**src/rtl/spectrum_frame_writer.sv**
```systemverilog
// Spectrum display RAM writer: per-bin approximate magnitude of streaming FFT output,
// ping-pong bank selection swapped on vsync, and per-frame peak bin reporting.
module spectrum_frame_writer #(
   parameter int FFT_LEN = 2048,
   parameter int BINS    = 1024,
   parameter int AW      = 10,
   parameter int MAG_W   = 32
) (
   input  logic             clk,
   input  logic             rst,
   input  logic             s_valid,
   input  logic             s_last,
   input  logic [63:0]      s_data,
   input  logic             vsync_pulse,
   output logic             ram_wr_en,
   output logic [AW:0]      ram_wr_addr,
   output logic [MAG_W-1:0] ram_wr_data,
   output logic             rd_bank,
   output logic             frame_done,
   output logic             frame_err,
   output logic             frame_drop,
   output logic [AW-1:0]    peak_bin,
   output logic [MAG_W-1:0] peak_mag
);

   localparam int CW = $clog2(FFT_LEN);
   localparam logic [CW-1:0] LAST_IDX = CW'(FFT_LEN - 1);
   localparam logic [CW:0]   BINS_C   = (CW + 1)'(BINS);
   localparam logic [34:0]   MAG_MAX  = {{(35 - MAG_W){1'b0}}, {MAG_W{1'b1}}};

   typedef enum logic [1:0] {IDLE, CAPTURE, DRAIN, DROP} state_t;

   state_t           state_q, state_d;
   logic [CW-1:0]    idx_q, idx_d;
   logic [1:0]       drain_cnt_q, drain_cnt_d;
   logic             wr_bank_q, wr_bank_d;
   logic             pending_q, pending_d;
   logic             rd_bank_q, rd_bank_d;
   logic             frame_done_q, frame_done_d;
   logic             frame_err_q, frame_err_d;
   logic             frame_drop_q, frame_drop_d;
   logic [AW-1:0]    peak_bin_q, peak_bin_d;
   logic [MAG_W-1:0] peak_mag_q, peak_mag_d;
   logic [AW-1:0]    run_bin_q, run_bin_d;
   logic [MAG_W-1:0] run_max_q, run_max_d;

   logic             s1_v_q, s1_v_d;
   logic [AW:0]      s1_addr_q, s1_addr_d;
   logic [33:0]      s1_re_q, s1_re_d, s1_im_q, s1_im_d;
   logic             s2_v_q, s2_v_d;
   logic [AW:0]      s2_addr_q, s2_addr_d;
   logic [33:0]      s2_max_q, s2_max_d, s2_min_q, s2_min_d;
   logic             ram_wr_en_q, ram_wr_en_d;
   logic [AW:0]      ram_wr_addr_q, ram_wr_addr_d;
   logic [MAG_W-1:0] ram_wr_data_q, ram_wr_data_d;

   logic             wr_fire;
   logic [CW-1:0]    wr_idx;
   logic             bank_sel;
   logic             last_pos;
   logic             in_bins;
   logic [33:0]      re_ext, im_ext;
   logic [34:0]      sum_w;

   // NOTE: every signal gets a default at the top so no path leaves it unassigned,
   // which would otherwise infer a latch.
   always_comb begin
      state_d       = state_q;
      idx_d         = idx_q;
      drain_cnt_d   = drain_cnt_q;
      wr_bank_d     = wr_bank_q;
      pending_d     = pending_q;
      rd_bank_d     = rd_bank_q;
      frame_done_d  = 1'b0;
      frame_err_d   = 1'b0;
      frame_drop_d  = 1'b0;
      peak_bin_d    = peak_bin_q;
      peak_mag_d    = peak_mag_q;
      run_bin_d     = run_bin_q;
      run_max_d     = run_max_q;
      wr_fire       = 1'b0;
      wr_idx        = idx_q;
      bank_sel      = wr_bank_q;
      last_pos      = (idx_q == LAST_IDX);
      in_bins       = ({1'b0, idx_q} < BINS_C);

      if (vsync_pulse && pending_q) begin
         rd_bank_d = ~rd_bank_q;
         pending_d = 1'b0;
      end

      // Running peak follows the written magnitudes as they leave the pipeline.
      if (ram_wr_en_q) begin
         if (ram_wr_addr_q[AW-1:0] == '0 || ram_wr_data_q > run_max_q) begin
            run_max_d = ram_wr_data_q;
            run_bin_d = ram_wr_addr_q[AW-1:0];
         end
      end

      case (state_q)
         IDLE: begin
            if (s_valid) begin
               if (!pending_q || vsync_pulse) begin
                  bank_sel  = ~rd_bank_d;
                  wr_bank_d = bank_sel;
                  wr_idx    = '0;
                  if (s_last) begin
                     frame_err_d = 1'b1;
                  end else begin
                     wr_fire = 1'b1;
                     idx_d   = CW'(1);
                     state_d = CAPTURE;
                  end
               end else begin
                  frame_drop_d = 1'b1;
                  state_d      = s_last ? IDLE : DROP;
               end
            end
         end
         CAPTURE: begin
            if (s_valid) begin
               idx_d = idx_q + 1'b1;
               if (s_last && last_pos) begin
                  wr_fire     = in_bins;
                  idx_d       = '0;
                  drain_cnt_d = '0;
                  state_d     = DRAIN;
               end else if (s_last) begin
                  frame_err_d = 1'b1;
                  idx_d       = '0;
                  state_d     = IDLE;
               end else if (last_pos) begin
                  wr_fire     = in_bins;
                  frame_err_d = 1'b1;
                  idx_d       = '0;
                  state_d     = DROP;
               end else begin
                  wr_fire = in_bins;
               end
            end
         end
         DRAIN: begin
            drain_cnt_d = drain_cnt_q + 2'd1;
            if (drain_cnt_q == 2'd2) begin
               frame_done_d = 1'b1;
               pending_d    = 1'b1;
               peak_bin_d   = run_bin_d;
               peak_mag_d   = run_max_d;
               state_d      = IDLE;
            end
         end
         DROP: begin
            if (s_valid && s_last) state_d = IDLE;
         end
         default: state_d = IDLE;
      endcase

      re_ext    = {{2{s_data[31]}}, s_data[31:0]};
      im_ext    = {{2{s_data[63]}}, s_data[63:32]};
      s1_v_d    = wr_fire;
      s1_addr_d = {bank_sel, wr_idx[AW-1:0]};
      s1_re_d   = re_ext[33] ? (~re_ext + 34'd1) : re_ext;
      s1_im_d   = im_ext[33] ? (~im_ext + 34'd1) : im_ext;

      s2_v_d    = s1_v_q;
      s2_addr_d = s1_addr_q;
      s2_max_d  = (s1_re_q > s1_im_q) ? s1_re_q : s1_im_q;
      s2_min_d  = (s1_re_q > s1_im_q) ? s1_im_q : s1_re_q;

      sum_w         = {1'b0, s2_max_q} + {3'b0, s2_min_q[33:2]} + {4'b0, s2_min_q[33:3]};
      ram_wr_en_d   = s2_v_q;
      ram_wr_addr_d = s2_addr_q;
      ram_wr_data_d = (sum_w > MAG_MAX) ? {MAG_W{1'b1}} : sum_w[MAG_W-1:0];
   end

   // NOTE: state is updated with non-blocking assignments so every flop samples
   // the pre-edge values, independent of statement order.
   always_ff @(posedge clk or posedge rst) begin
      if (rst) begin
         state_q       <= IDLE;
         idx_q         <= '0;
         drain_cnt_q   <= '0;
         wr_bank_q     <= 1'b1;
         pending_q     <= 1'b0;
         rd_bank_q     <= 1'b0;
         frame_done_q  <= 1'b0;
         frame_err_q   <= 1'b0;
         frame_drop_q  <= 1'b0;
         peak_bin_q    <= '0;
         peak_mag_q    <= '0;
         run_bin_q     <= '0;
         run_max_q     <= '0;
         s1_v_q        <= 1'b0;
         s1_addr_q     <= '0;
         s1_re_q       <= '0;
         s1_im_q       <= '0;
         s2_v_q        <= 1'b0;
         s2_addr_q     <= '0;
         s2_max_q      <= '0;
         s2_min_q      <= '0;
         ram_wr_en_q   <= 1'b0;
         ram_wr_addr_q <= '0;
         ram_wr_data_q <= '0;
      end else begin
         state_q       <= state_d;
         idx_q         <= idx_d;
         drain_cnt_q   <= drain_cnt_d;
         wr_bank_q     <= wr_bank_d;
         pending_q     <= pending_d;
         rd_bank_q     <= rd_bank_d;
         frame_done_q  <= frame_done_d;
         frame_err_q   <= frame_err_d;
         frame_drop_q  <= frame_drop_d;
         peak_bin_q    <= peak_bin_d;
         peak_mag_q    <= peak_mag_d;
         run_bin_q     <= run_bin_d;
         run_max_q     <= run_max_d;
         s1_v_q        <= s1_v_d;
         s1_addr_q     <= s1_addr_d;
         s1_re_q       <= s1_re_d;
         s1_im_q       <= s1_im_d;
         s2_v_q        <= s2_v_d;
         s2_addr_q     <= s2_addr_d;
         s2_max_q      <= s2_max_d;
         s2_min_q      <= s2_min_d;
         ram_wr_en_q   <= ram_wr_en_d;
         ram_wr_addr_q <= ram_wr_addr_d;
         ram_wr_data_q <= ram_wr_data_d;
      end
   end

   assign ram_wr_en   = ram_wr_en_q;
   assign ram_wr_addr = ram_wr_addr_q;
   assign ram_wr_data = ram_wr_data_q;
   assign rd_bank     = rd_bank_q;
   assign frame_done  = frame_done_q;
   assign frame_err   = frame_err_q;
   assign frame_drop  = frame_drop_q;
   assign peak_bin    = peak_bin_q;
   assign peak_mag    = peak_mag_q;

endmodule

```
**config.mk**
```make
export PLATFORM = asap7
export DESIGN_NAME = spectrum_frame_writer
export DESIGN_NICKNAME = d
export VERILOG_FILES = /design/src/rtl/spectrum_frame_writer.sv
export SDC_FILE = /design/constraint.sdc
export NUM_CORES = 1
export LEC_CHECK = 0
export BUFFER_PORTS_ARGS = -buffer_cell BUFx3_ASAP7_75t_R
export CAP_MARGIN = 20
export CORE_UTILIZATION = 30
export CORNER = TC
export CTS_BUF_LIST = BUFx8_ASAP7_75t_R
export CTS_CLUSTER_DIAMETER = 20
export DETAILED_ROUTE_END_ITERATION = 6
export GPL_ROUTABILITY_DRIVEN = 0
export GPL_TIMING_DRIVEN = 1
export SLEW_MARGIN = 15
export SYNTH_ARGS = -nofsm -noshare
export SYNTH_HDL_FRONTEND = slang
export SYNTH_SLANG_ARGS = --single-unit
```
**constraint.sdc**
```tcl
# times in ps, capacitances in fF
create_clock -name clk -period 2180 [get_ports clk]
set_input_delay 109 -clock clk [delete_from_list [all_inputs] [get_ports clk]]
set_output_delay 109 -clock clk [all_outputs]
set_load 0.5 [all_outputs]
```
**asap7_excerpts/config.mk**
```make
# Some lines of asap7/config.mk
# The design's config.mk overrides what is set with ?=.
export DONT_USE_CELLS          = *x1p*_ASAP7* *xp*_ASAP7*
export DONT_USE_CELLS          += SDF* ICG*
export PLACE_DENSITY ?= 0.60
export MIN_ROUTING_LAYER       ?= M2
export MIN_CLK_ROUTING_LAYER   ?= M4
export MAX_ROUTING_LAYER       ?= M7
```
**asap7_excerpts/tech.lef**
```lef
# Some lines of asap7/lef/asap7_tech_1x_201209.lef
LAYER M2
  TYPE ROUTING ;
  DIRECTION HORIZONTAL ;
  WIDTH 0.018 ;
  PITCH 0.045 0.036 ;
END M2
LAYER M3
  TYPE ROUTING ;
  DIRECTION VERTICAL ;
  PITCH 0.036 ;
  WIDTH 0.018 ;
END M3
LAYER M4
  TYPE ROUTING ;
  DIRECTION HORIZONTAL ;
  PITCH 0.048 ;
  WIDTH 0.024 ;
END M4
LAYER M5
  TYPE ROUTING ;
  DIRECTION VERTICAL ;
  PITCH 0.048 ;
  WIDTH 0.024 ;
END M5
LAYER M6
  TYPE ROUTING ;
  DIRECTION HORIZONTAL ;
  PITCH 0.064 ;
  WIDTH 0.032 ;
END M6
LAYER M7
  TYPE ROUTING ;
  DIRECTION VERTICAL ;
  PITCH 0.064 ;
  WIDTH 0.032 ;
  TYPE ROUTING ;
  DIRECTION VERTICAL ;
END M7
# Some lines of asap7/lef/asap7sc7p5t_28_R_1x_220121a.lef
SITE asap7sc7p5t
  CLASS CORE ;
  SIZE 0.054 BY 0.270 ;
END asap7sc7p5t
```
**asap7_excerpts/setRC.tcl**
```tcl
# Some lines of asap7/setRC.tcl
# Resistance in kohm and capacitance in fF, per um of wire. Final timing uses extracted values instead.
set_layer_rc -layer M2 -resistance 4.62311E-02 -capacitance 1.84542E-01
set_layer_rc -layer M3 -resistance 3.63251E-02 -capacitance 1.53955E-01
set_layer_rc -layer M4 -resistance 2.03083E-02 -capacitance 1.89434E-01
set_layer_rc -layer M5 -resistance 1.93005E-02 -capacitance 1.71593E-01
set_layer_rc -layer M6 -resistance 1.18619E-02 -capacitance 1.76146E-01
set_layer_rc -layer M7 -resistance 1.25311E-02 -capacitance 1.47030E-01
set_wire_rc -signal -resistance 3.23151E-02 -capacitance 1.73323E-01
set_wire_rc -clock -resistance 5.13971E-02 -capacitance 1.44549E-01
```
**asap7_excerpts/cells.lib**
```liberty
/* Excerpt of the cell library that the flow read, with its values unchanged. Cells: for some kinds
   of gate, the type with the most total area after synthesis (run 1). It also covers part of the
   worst setup path after layout (run 1). Some of that path's arcs have their delay table, with only
   the index points near the path's slews and loads. The other tables are samples, cut to their
   first index points. Units and nominal conditions, the same in each file, are given once.
   Everything else is left out. */
/* asap7/lib/NLDM/asap7sc7p5t_OA_RVT_TT_nldm_211120.lib.gz */
library (asap7sc7p5t_OA_RVT_TT_nldm_211120) {
  delay_model : table_lookup;
  capacitive_load_unit (1,ff);
  leakage_power_unit : "1pW";
  time_unit : "1ps";
  voltage_unit : "1V";
  nom_temperature : 25;
  nom_voltage : 0.7;
  operating_conditions (PVT_0P7V_25C) {
    process : 1;
    temperature : 25;
    voltage : 0.7;
  }
  cell (OA21x2_ASAP7_75t_R) {
    area : 0.10206;
    leakage_power () {
      value : 177.822;
    }
    pin (Y) {
      direction : output;
      function : "(A1 * B) + (A2 * B)";
      max_capacitance : 92.16;
    }
    pin (A1) {
      direction : input;
      capacitance : 0.554684;
    }
    pin (A2) {
      direction : input;
      capacitance : 0.584891;
    }
    pin (B) {
      direction : input;
      capacitance : 0.572654;
    }
  }
}
/* asap7/lib/NLDM/asap7sc7p5t_SEQ_RVT_TT_nldm_220123.lib */
library (asap7sc7p5t_SEQ_RVT_TT_nldm_220123) {
  lu_table_template (delay_template_7x7) {
    variable_1 : input_net_transition;
    variable_2 : total_output_net_capacitance;
  }
  power_lut_template (passive_power_template_7x1) {
    variable_1 : input_transition_time;
  }
  cell (DFFASRHQNx1_ASAP7_75t_R) {
    area : 0.37908;
    leakage_power () {
      value : 288.555;
    }
    pin (QN) {
      direction : output;
      function : "IQN";
      max_capacitance : 46.08;
      timing () {
        related_pin : "CLK";
        timing_sense : non_unate;
        timing_type : rising_edge;
        cell_fall (delay_template_7x7) {
          index_1 ("10, 20, 40");
          index_2 ("1.44, 2.88, 5.76");
          values ( \
            "59.8579, 68.9454, 82.3745", \
            "63.2169, 72.3062, 85.7377", \
            "68.8819, 77.9739, 91.4094" \
          );
        }
      }
    }
    pin (CLK) {
      direction : input;
      capacitance : 0.462899;
      internal_power () {
        when : "(!D * !RESETN * !SETN * !QN)";
        rise_power (passive_power_template_7x1) {
          index_1 ("5, 10");
          values ( \
            "0.267014, 0.264108" \
          );
        }
      }
    }
    pin (D) {
      direction : input;
      capacitance : 0.561679;
    }
    pin (RESETN) {
      direction : input;
      capacitance : 0.73979;
    }
    pin (SETN) {
      direction : input;
      capacitance : 1.07945;
    }
    ff (IQN,IQNN) {
      clear : "!SETN";
      clocked_on : "CLK";
      next_state : "!D";
      preset : "!RESETN";
    }
  }
}
/* asap7/lib/NLDM/asap7sc7p5t_SIMPLE_RVT_TT_nldm_211120.lib.gz */
library (asap7sc7p5t_SIMPLE_RVT_TT_nldm_211120) {
  lu_table_template (delay_template_7x7_x1) {
    variable_1 : input_net_transition;
    variable_2 : total_output_net_capacitance;
  }
  power_lut_template (power_template_7x7_x1) {
    variable_1 : input_transition_time;
    variable_2 : total_output_net_capacitance;
  }
  cell (AND4x1_ASAP7_75t_R) {
    area : 0.10206;
    pin (Y) {
      direction : output;
      function : "(A * B * C * D)";
      max_capacitance : 46.08;
      timing () {
        related_pin : "A";
        timing_sense : positive_unate;
        timing_type : combinational;
        cell_rise (delay_template_7x7_x1) {
          index_1 ("10, 20, 40, 80");
          index_2 ("0.72, 1.44, 2.88");
          values ( \
            "27.5484, 31.7214, 38.6715", \
            "30.1695, 34.3027, 41.2806", \
            "35.3455, 39.5415, 46.5247", \
            "42.5399, 46.7576, 53.8977" \
          );
        }
      }
    }
    pin (A) {
      direction : input;
      capacitance : 0.59462;
    }
    pin (B) {
      direction : input;
      capacitance : 0.552521;
    }
    pin (C) {
      direction : input;
      capacitance : 0.549304;
    }
    pin (D) {
      direction : input;
      capacitance : 0.567779;
    }
  }
  cell (NAND2x1_ASAP7_75t_R) {
    area : 0.08748;
    leakage_power () {
      value : 91.2355;
    }
    pin (Y) {
      direction : output;
      function : "(!A) + (!B)";
      max_capacitance : 46.08;
      timing () {
        related_pin : "A";
        timing_sense : negative_unate;
        timing_type : combinational;
        cell_rise (delay_template_7x7_x1) {
          index_1 ("80, 160, 320");
          index_2 ("11.52, 23.04, 46.08");
          values ( \
            "81.6269, 126.7, 217.199", \
            "110.823, 157.212, 247.532", \
            "153.242, 214.379, 309.309" \
          );
        }
      }
    }
    pin (A) {
      direction : input;
      capacitance : 0.990183;
    }
    pin (B) {
      direction : input;
      capacitance : 0.990331;
    }
  }
  cell (NOR2x1_ASAP7_75t_R) {
    area : 0.08748;
    pin (Y) {
      direction : output;
      function : "(!A * !B)";
      max_capacitance : 46.08;
      timing () {
        related_pin : "B";
        timing_sense : negative_unate;
        timing_type : combinational;
        cell_fall (delay_template_7x7_x1) {
          index_1 ("10, 20");
          index_2 ("0.72, 1.44");
          values ( \
            "9.06089, 11.5417", \
            "11.6821, 14.8341" \
          );
        }
      }
    }
    pin (A) {
      direction : input;
      capacitance : 1.00136;
    }
    pin (B) {
      direction : input;
      capacitance : 1.01718;
    }
  }
  cell (XNOR2x2_ASAP7_75t_R) {
    area : 0.16038;
    leakage_power () {
      value : 236.537;
    }
    pin (Y) {
      direction : output;
      function : "(A * B) + (!A * !B)";
      max_capacitance : 92.16;
      internal_power () {
        related_pin : "B";
        when : "!A";
        rise_power (power_template_7x7_x1) {
          index_1 ("5, 10");
          index_2 ("1.44, 2.88");
          values ( \
            "0.489691, 0.497529", \
            "0.485732, 0.493245" \
          );
        }
      }
    }
    pin (A) {
      direction : input;
      capacitance : 0.972655;
    }
    pin (B) {
      direction : input;
      capacitance : 0.940348;
    }
  }
}
```
# Word level (Yosys, flattened, before mapping)
# Cells that the tools add are included.
dict set report totals {
  ramBits 0
  out_inout_bits 90
  n_memories 0
  inputBits 69
  reg_bits 309
  rom_bits 0
  word_cells 127
  latch_bits 0
}
dict set report op_classes {
  n_eq_ne 14
  mul 0
  magnitude_cmp 4
  mux 61
  bitwise 4
  n_div 0
  addsub 6
  shifts 0
  reduce_logical 14
}
# cell count
set op_table {}
lappend op_table {{$mux W34} 4}
lappend op_table {{$mux W32} 3}
lappend op_table {{$mux W11} 7}
lappend op_table {{$add A34 B1 Y34 const B} 2}
lappend op_table {{$not A34 Y34} 2}
lappend op_table {{$mux W10} 5}
lappend op_table {{$add A34 B32 Y35} 1}
lappend op_table {{$add A35 B31 Y35} 1}
lappend op_table {{$gt A35 B32 Y1 const B} 1}
lappend op_table {{$gt A34 B34 Y1} 1}
lappend op_table {{$gt A32 B32 Y1} 1}
lappend op_table {{$mux W1} 25}
lappend op_table {{$mux W2} 12}
lappend op_table {{$pmux W11 S2} 1}
lappend op_table {{$ne A2 B2 Y1 const B} 7}
lappend op_table {{$add A11 B1 Y11 const B} 1}
lappend op_table {{$eq A11 B11 Y1 const B} 1}
lappend op_table {{$lt A11 B11 Y1 const B} 1}
lappend op_table {{$logic_not A10 Y1} 1}
lappend op_table {{$pmux W2 S4} 1}
lappend op_table {{$eq A2 B2 Y1 const B} 3}
lappend op_table {{$reduce_and A6 Y1} 1}
lappend op_table {{$reduce_and A5 Y1} 1}
lappend op_table {{$ne A4 B4 Y1 const B} 1}
lappend op_table {{13 further kinds} 19}

# Logic depth before layout (Yosys ltp)
# Gate-level depths: netlist (run 1).
dict set report logic_depth {
  depth_word 6
  depth_mapped 12
  depth_no_buf 12
}

# Least setup slack after synthesis (run 1)
# OpenSTA, ideal clock, no wires.
dict set report synth_path {
  path_kind {input port to flip-flop}
  startpoint {input port s_data[36]}
  endpoint {register s1_im_q[25]}
  path_stages 8
  path_slack_ps 1642.4
  t_required_ps 2161.2
  setup_ps 18.8
  n_path_buf 0
  arrival_ps 518.7
  cell_sequence {OR5x1 -> OR4x1 -> OR5x1 -> OR5x1 -> OR5x1 -> OR4x1 -> OA21x2 -> XOR2x2}
}
dict set report synth_between {
  elab_chain_cells 3
}
# element line
set synth_lines {}
lappend synth_lines {{from (decl)} 13} ;# input logic [63:0] s_data,
lappend synth_lines {{$not A34 Y34} 163} ;# s1_im_d = im_ext[33] ? (~im_ext + 34'd1) : im_ext;
lappend synth_lines {{$add A34 B1 Y34} 163}
lappend synth_lines {{$mux W34} 163}
lappend synth_lines {{via s1_im_d[25]} 49} ;# logic [33:0] s1_re_q, s1_re_d, s1_im_q, s1_im_d;
lappend synth_lines {{to (signal assigned)} 221} ;# s1_im_q <= s1_im_d;
lappend synth_lines {{to (decl)} 49}
# The timed path passes the listed nets, and every way through them passes these cells.
# A chain may end at the register's enable or synchronous reset.

# Worst setup path in the final report (run 1)
dict set report layout_path {
  startpoint {register run_max_q[14]}
  endpoint {register run_max_q[25]}
}
dict set report layout_between {
  elab_chain_cells 4
}
# element line
set layout_lines {}
lappend layout_lines {{from (decl)} 45} ;# logic [MAG_W-1:0] run_max_q, run_max_d;
lappend layout_lines {{from (signal assigned)} 217} ;# run_max_q <= run_max_d;
lappend layout_lines {{$gt A32 B32 Y1} 94} ;# if (ram_wr_addr_q[AW-1:0] == '0 || ram_wr_data_q > run_max_q) begin
lappend layout_lines {{$logic_or A1 B1 Y1} 94}
lappend layout_lines {{$mux W32} 94}
lappend layout_lines {{$mux W32} 93} ;# if (ram_wr_en_q) begin
lappend layout_lines {{via run_max_d[25]} 45}
# The timed path passes the listed nets, and every way through them passes these cells.

# Cells and area after synthesis (run 1), for the excerpt's cell types
# lib_cell count total_area_um2
set synth_cell_usage {}
lappend synth_cell_usage {DFFASRHQNx1 299 113.345}
lappend synth_cell_usage {XNOR2x2 98 15.717}
lappend synth_cell_usage {OA21x2 143 14.595}
lappend synth_cell_usage {NAND2x1 142 12.422}
lappend synth_cell_usage {AND4x1 65 6.634}
lappend synth_cell_usage {NOR2x1 23 2.012}
lappend synth_cell_usage {{other types (30)} 992 96.009}
lappend synth_cell_usage {total 1762 260.734}

# Slew, load and delay along the final worst setup path (run 1)
# Extracted parasitics: loads include the wires, and delays are computed at the effective capacitance, not at the whole load.
dict set report layout_path_start {
  path_kind {flip-flop to flip-flop}
  launch_clock_arrival_ps 83.9
}
# lib_cell arc edge_in_out wire_delay_in_ps in_slew_ps fanout load_fF cell_delay_ps
set layout_arcs {}
lappend layout_arcs {DFFASRHQNx1 {CLK -> QN} {rise -> fall} 0.0 14.2 5 3.98 75.3}
lappend layout_arcs {XNOR2x2 {B -> Y} {fall -> rise} 0.4 47.0 1 0.76 37.3}
lappend layout_arcs {AND4x1 {C -> Y} {rise -> rise} 0.1 10.5 2 1.52 34.7}
lappend layout_arcs {AND5x1 {A -> Y} {rise -> rise} 0.2 21.6 1 1.04 39.6}
lappend layout_arcs {AND4x1 {A -> Y} {rise -> rise} 0.1 18.9 2 1.44 34.0}
lappend layout_arcs {AND4x1 {A -> Y} {rise -> rise} 0.1 21.1 1 1.11 32.7}
lappend layout_arcs {NOR2x1 {B -> Y} {rise -> fall} 0.1 18.1 1 0.69 11.1}
lappend layout_arcs {BUFx3 {A -> Y} {fall -> fall} 0.1 17.7 85 60.16 76.7}
lappend layout_arcs {NAND2x1 {A -> Y} {fall -> rise} 2.3 158.2 25 23.47 152.3}
lappend layout_arcs {BUFx3 {A -> Y} {rise -> rise} 2.6 241.9 60 61.46 106.7}
lappend layout_arcs {OA21x2 {A2 -> Y} {rise -> rise} 48.5 252.1 1 0.93 52.5}
dict set report layout_capture {
  arrival_ps 791.3
  t_required_ps 2244.7
  path_slack_ps 1453.3
}

==> results.md, run 1 <==
* M3 Resource Use GR at approximately an eighth
* Leakage Power at ~190 nW
* Mapped cell area at 260.7 µm²
* CTS Buffer Depth at 3
* Synth top area share at 43.47%
* Cts bufs inserted at 38
* Pwr/cell area at between 3000 and 4000 nW/µm²
* Ys Warns at 1
* Postcts setup bufs at 0
* Die area at approximately 1000 µm²
* CP Max Fanout at 85
* TritonCTS clock tree: done
* Layout cell share with drive strength beyond 1 at between 30% and 40%
* CP Launch Type: register
* # DRC at 0
* Final Slew Violations at 0
* Total wire length at 5066 µm
* Clock Latency Late Sink at around 85 ps
* Dpl ws at ~1500 ps
* Ys async rst share at 100.0%
* CP Capture Type: register
* Slack of the critical path at roughly 1500 ps
* Worst-path clk slew at roughly 14 ps
* Vias in the first global route at 15360
* Synthesized flop and latch total at 299
* Unrepaired setup endpoints after global routing: no
* Antenna viol nets, final at 0
* Arr. time, crit path at approximately 800 ps
* Routed vias/inst at around 6.7
* N_diodes at 0
* Sequential area share after synthesis at roughly 43%
* HPWL after DPL at approximately 3900 µm
* Slew @ Worst Pin at around 250 ps
* Routed len/inst at approximately 2.0 µm
* Setup Skew at around 7.2 ps
* GRT Total Usage at between 6 and 7%
* Min Clock Period, post-route at just over 700 ps
* DRT Pass-1 Iters at 4
* VDD IR max at 1.249 mV
* PostCTS Resize Cnt at 0
* Critical Path Start: run_max_q[14]
* Critical Path RT at ~2200 ps
* Vias at 16690
* # port buffers at between 150 and 200
* Most numerous cell in the Yosys netlist: DFFASRHQNx1
* Root buffer cell: BUFx8
* Leading area contributor after synthesis: DFFASRHQNx1
* GRT M2 Usage at ~15%
* Outcome: finished, final reports clean
* Largest net degree at the start of global routing at 86
* Final setup fails at 0
* Gate Count Post-Synth at about 1800
* Setup TNS at 0 ps
* Initial Util at a little under a third
* First-pass GRT wire length at a little over 8000 µm
* Final Cycle Share at between 30% and 40%
* CTS Sinks at 299
* R2R Path Start: run_max_q[14]
* Die height at roughly 31 µm
* Final hold viol count at 0
* Synth Area per Inst at between 0.1 and 0.15 µm²
* I/O pins at about 160
* Most used DFF post-synth: DFFASRHQNx1
* Hold Startpoint: s_data[32]
* F_max at between 1000 and 1500 MHz
* Hold Buf Count CTS at 0
* Layout Nets at 2297
* Rel. slew slack at about a fifth
* Hold Crit Class: in2reg
* # H-tree levels at 2
* Most Used Layer, Global Route: M2
* Library cells used by synthesis at 36
* Top cells by count, synth: DFFASRHQNx1, INVx1, OA21x2, NAND2x1, AND2x2
* M4 Use GR at under 10%
* DR iter-0 viols at about 440
* Die X at ~31 µm
* GRT Residual Overflow at 0
* Area Growth Syn to Fin at 15.34%
* Worst Setup Path Type: reg2reg
* Core ar. at ~860 µm²
* Row count at ~110
* Synth top area cells: DFFASRHQNx1, XNOR2x2, OA21x2
* Number of max-cap violations at 0
==> per-stage QoR <==
stage                     utilization [%]  hold WS [ps]  cell area [µm²]  cells  total power (W)
final                               35.04         28.90            300.7   2496        0.0009441
after CTS                           35.04         22.84            300.7   2496        0.0009526
after floorplan                         -         46.63            273.8   2060        0.0007226
after global placement              33.95         46.62            291.3   2429        0.0008121
after global routing                35.04         21.98            300.7   2496        0.0009881
after detailed placement            33.95         47.20            291.3   2429        0.0008181
==> cells in the final DEF (no fill, tap or decap), types with 47 or more instances in the layout <==
master / netlist / routed
TIEHIx1: 1 / 299
XOR2x2: 63 / 63
OR2x2: 49 / 49
OA21x2: 143 / 143
BUFx8: 0 / 47
DFFASRHQNx1: 299 / 299
AND4x1: 65 / 65
NAND2x1: 142 / 142
AND3x1: 49 / 49
BUFx3: 0 / 167
XNOR2x2: 98 / 98
AND2x2: 116 / 116
INVx1: 254 / 264
==> critical path, cell delays in order, from the launching register on <==
cell         delay [ps]
DFFASRHQNx1          75
XNOR2x2              37
AND4x1               35
AND5x1               40
AND4x1               34
AND4x1               33
NOR2x1               11
BUFx3                77
NAND2x1             152
BUFx3               107
OA21x2               53
==> flip-flops by register name, summed over array words and instances, names as in the netlist, 11 cells and up <==
| register | cells |
|---|---|
| ram_wr_addr_d | 11 |
| s1_re_q | 32 |
| ram_wr_addr | 11 |
| peak_mag | 32 |
| ram_wr_data | 32 |
| s1_im_q | 32 |
| s2_max_q | 32 |
| s1_addr_q | 11 |
| idx_q | 11 |
| s2_min_q | 30 |
| run_max_q | 32 |
==> kinds of logic (layout without fill, tap and decap cells) <==
family / Yosys count / after routing / share of synthesized area [%]
compound gates: 391 / 391 / 18.12
buf+inv: 323 / 488 / 6.190
other cells: 1 / 299 / 0.01678
simple gates: 522 / 522 / 18.18
xor+xnor: 161 / 161 / 9.903
flops: 299 / 299 / 43.47
fa+ha+maj: 65 / 65 / 4.110
==> cell type report <==
class | instances | area, µm²
Fill cell | 3994 | 557.4
Multi-Input combinational cell | 1139 | 131.2
Sequential cell | 299 | 113.3
Timing Repair Buffer | 167 | 14.61
Tie cell | 299 | 13.08
Inverter | 254 | 11.17
Clock buffer | 47 | 8.223
Tap cell | 271 | 7.902
Clock inverter | 20 | 1.196
==> power breakdown <==
part	switching [W]	leakage [nW]	internal [W]
clock network	0.0000594	12.3	0.0000752
logic	0.000269	127	0.000274
registers	0.0000445	52.3	0.000222
==> per-layer routing <==
metal | vias to the layer above | wire [µm]
M2 | 9474 | 2154
M1 | 6396 | -
M6 | 0 | 0
M3 | 698 | 2416
M4 | 118 | 363
M5 | 0 | 132
M7 | - | 0
==> worst paths after layout <==
check | endpoint | slack [ps] | cells after the start
min in group asynchronous | drain_cnt_q[0] | 54 | 2
max in group asynchronous | s1_im_q[10] | 1857 | 4
hold / removal | s1_im_q[0] | 29 | 1
hold reg to reg | ram_wr_addr_d[3] | 44 | 1
setup / recovery | run_max_q[25] | 1453 | 10
setup reg to reg | run_max_q[25] | 1453 | 10
Power figures use the tool's default switching activity.
==> inputs of run 2 (changes only) <==
clock period = 710 ps   (was 2180 ps; I/O delays follow)
==> results.md, run 2 (synthesized netlist as in run 1, its figures left out) <==
* First-pass GRT wire length at ~8200 µm
* CP Capture Type: register
* M4 routed WL at 331 µm
* Area Growth Syn to Fin at 20.14%
* # DRC at 0
* DRT Pass-1 Iters at 4
* Slew @ Worst Pin at approximately 230 ps
* Setup Skew at about 7.3 ps
* Worst setup path endpoint: ram_wr_data[4]
* Final core occ at between 30% and 40%
* CP Max Fanout at 21
* Critical Path RT at slightly below 800 ps
* Wl on M2 at 2183 µm
* Routed vias/inst at about 6.5
* Largest net degree at the start of global routing at 130
* Hold Buf Count CTS at about 160
* HPWL after DPL at around 3800 µm
* F_max at approximately 1900 MHz
* Die height at ~31 µm
* Die area at between 900 and 1000 µm²
* GRT Residual Overflow at 0
* Routed len/inst at approximately 1.9 µm
* Min Clock Period, post-route at 531.3 ps
* Setup TNS at 0 ps
* Vias at ~17000
* Postcts setup bufs at 0
* Worst-path clk slew at 16 ps
* Antenna viol nets, final at 0
* CP Launch Type: register
* Row count at roughly 110
* Layout cell share with drive strength beyond 1 at 39.34%
* R2R Path Start: s2_min_q[15]
* R2r setup slk at about 180 ps
* Pwr/cell area at between 9000 and 10000 nW/µm²
* CTS Sinks at 299
* Worst Setup Path Type: reg2reg
* WL M3 at ~2500 µm
* Commonest cells after routing, fill and taps aside: DFFASRHQNx1, TIEHIx1, INVx1
* Die X at approximately 31 µm
* I/O pins at 159
* PostCTS Resize Cnt at 0
* Cts bufs inserted at 39
* N_diodes at 0
* Terminus of the critical flop-to-flop path: ram_wr_data[4]
* # port buffers at between 150 and 200
* Reg2reg path depth at 10
* Final hold viol count at 0
* Final Slew Violations at 0
* Number of max-cap violations at 0
* Final setup fails at 0
* Root buffer cell: BUFx8
* Vias in the first global route at ~16000
* Rel. slew slack at a little over a quarter
* VDD IR max at 3.825 mV
* # H-tree levels at 2
* GRT Total Usage at under 10%
* Hold Crit Class: in2reg
* Layout Nets at 2454
* Arr. time, crit path at a little under 600 ps
* Core ar. at around 860 µm²
* TritonCTS clock tree: done
* Clock Latency Late Sink at 85 ps
* DR iter-0 viols at between 400 and 500
* Unrepaired setup endpoints after global routing: no
* Leakage Power at around 200 nW
* Initial Util at between 30 and 40%
* Critical Path Start: s2_min_q[15]
* Total wire length at a little over 5000 µm
* CTS Buffer Depth at 3
* Outcome: finished, final reports clean
* Final Cycle Share at between 70% and 80%
run 2: cell types whose count changed in the layout (fill, tap and decap cells not counted):
cell	change
INVx8	+1
BUFx3	-2
BUFx8	+5
INVx6	-1
BUFx2	+156
INVx4	-2
BUFx6f	+1
INVx3	+3
BUFx24	+1
INVx1	-5
run 2: metal layers:
layer	GRT usage, %	share of wire, %	up-vias
M7	0	0	-
M6	0	0	0
M5	1.327	2.6	0
M4	1.454	6.4	127
M3	12.21	48	682
M2	14.97	43	9786
M1	-	-	6711
run 2: final cells by class:
cell class | count | area, µm²
tap | 271 | 7.902
multi-input combinational | 1139 | 131.2
fill | 3988 | 544.9
timing repair buffer | 323 | 26.39
sequential | 299 | 113.3
clock inverter | 16 | 0.9914
inverter | 254 | 11.23
tie | 299 | 13.08
clock buffer | 52 | 9.098
run 2: per-stage QoR:
stage	worst slack, ps	instance area (µm²)	hold slack, ps	cells	power [W]
floorplan	105.4	273.8	25.12	2060	0.002214
global placement	189.8	291.4	43.12	2428	0.002472
detailed placement	181.2	291.4	43.67	2428	0.002489
CTS	178.7	312.7	0.3286	2651	0.002941
global route	160.3	313.3	1.396	2653	0.003048
finish	178.7	313.3	7.481	2653	0.002923
run 2: worst min path at each step:
stage                     startpoint  depth (start not counted)  slack (ps)         end
after floorplan           s_data[32]                          0          25  s1_im_q[0]
after global placement    s_data[32]                          1          43  s1_im_q[0]
after detailed placement  s_data[32]                          1          44  s1_im_q[0]
after CTS                    s_valid                          5         0.3  state_q[1]
after global routing         s_valid                          5           1  state_q[1]
final                        s_valid                          5           7  state_q[1]
run 2: critical path, stage by stage (launching register included):
cell	delay (ps)
DFFASRHQNx1	55
INVx1	25
FAx1	116
XOR2x2	65
AND4x1	45
AND2x2	26
OA21x2	21
OAI21x1	9
OA211x2	45
OA21x2	63
NAND2x1	32
run 2: where the power goes:
group | internal (W) | switching [W]
Combinational | 0.000853 | 0.000806
Sequential | 0.000682 | 0.000146
Clock | 0.000253 | 0.000183
Total | 0.00179 | 0.00113
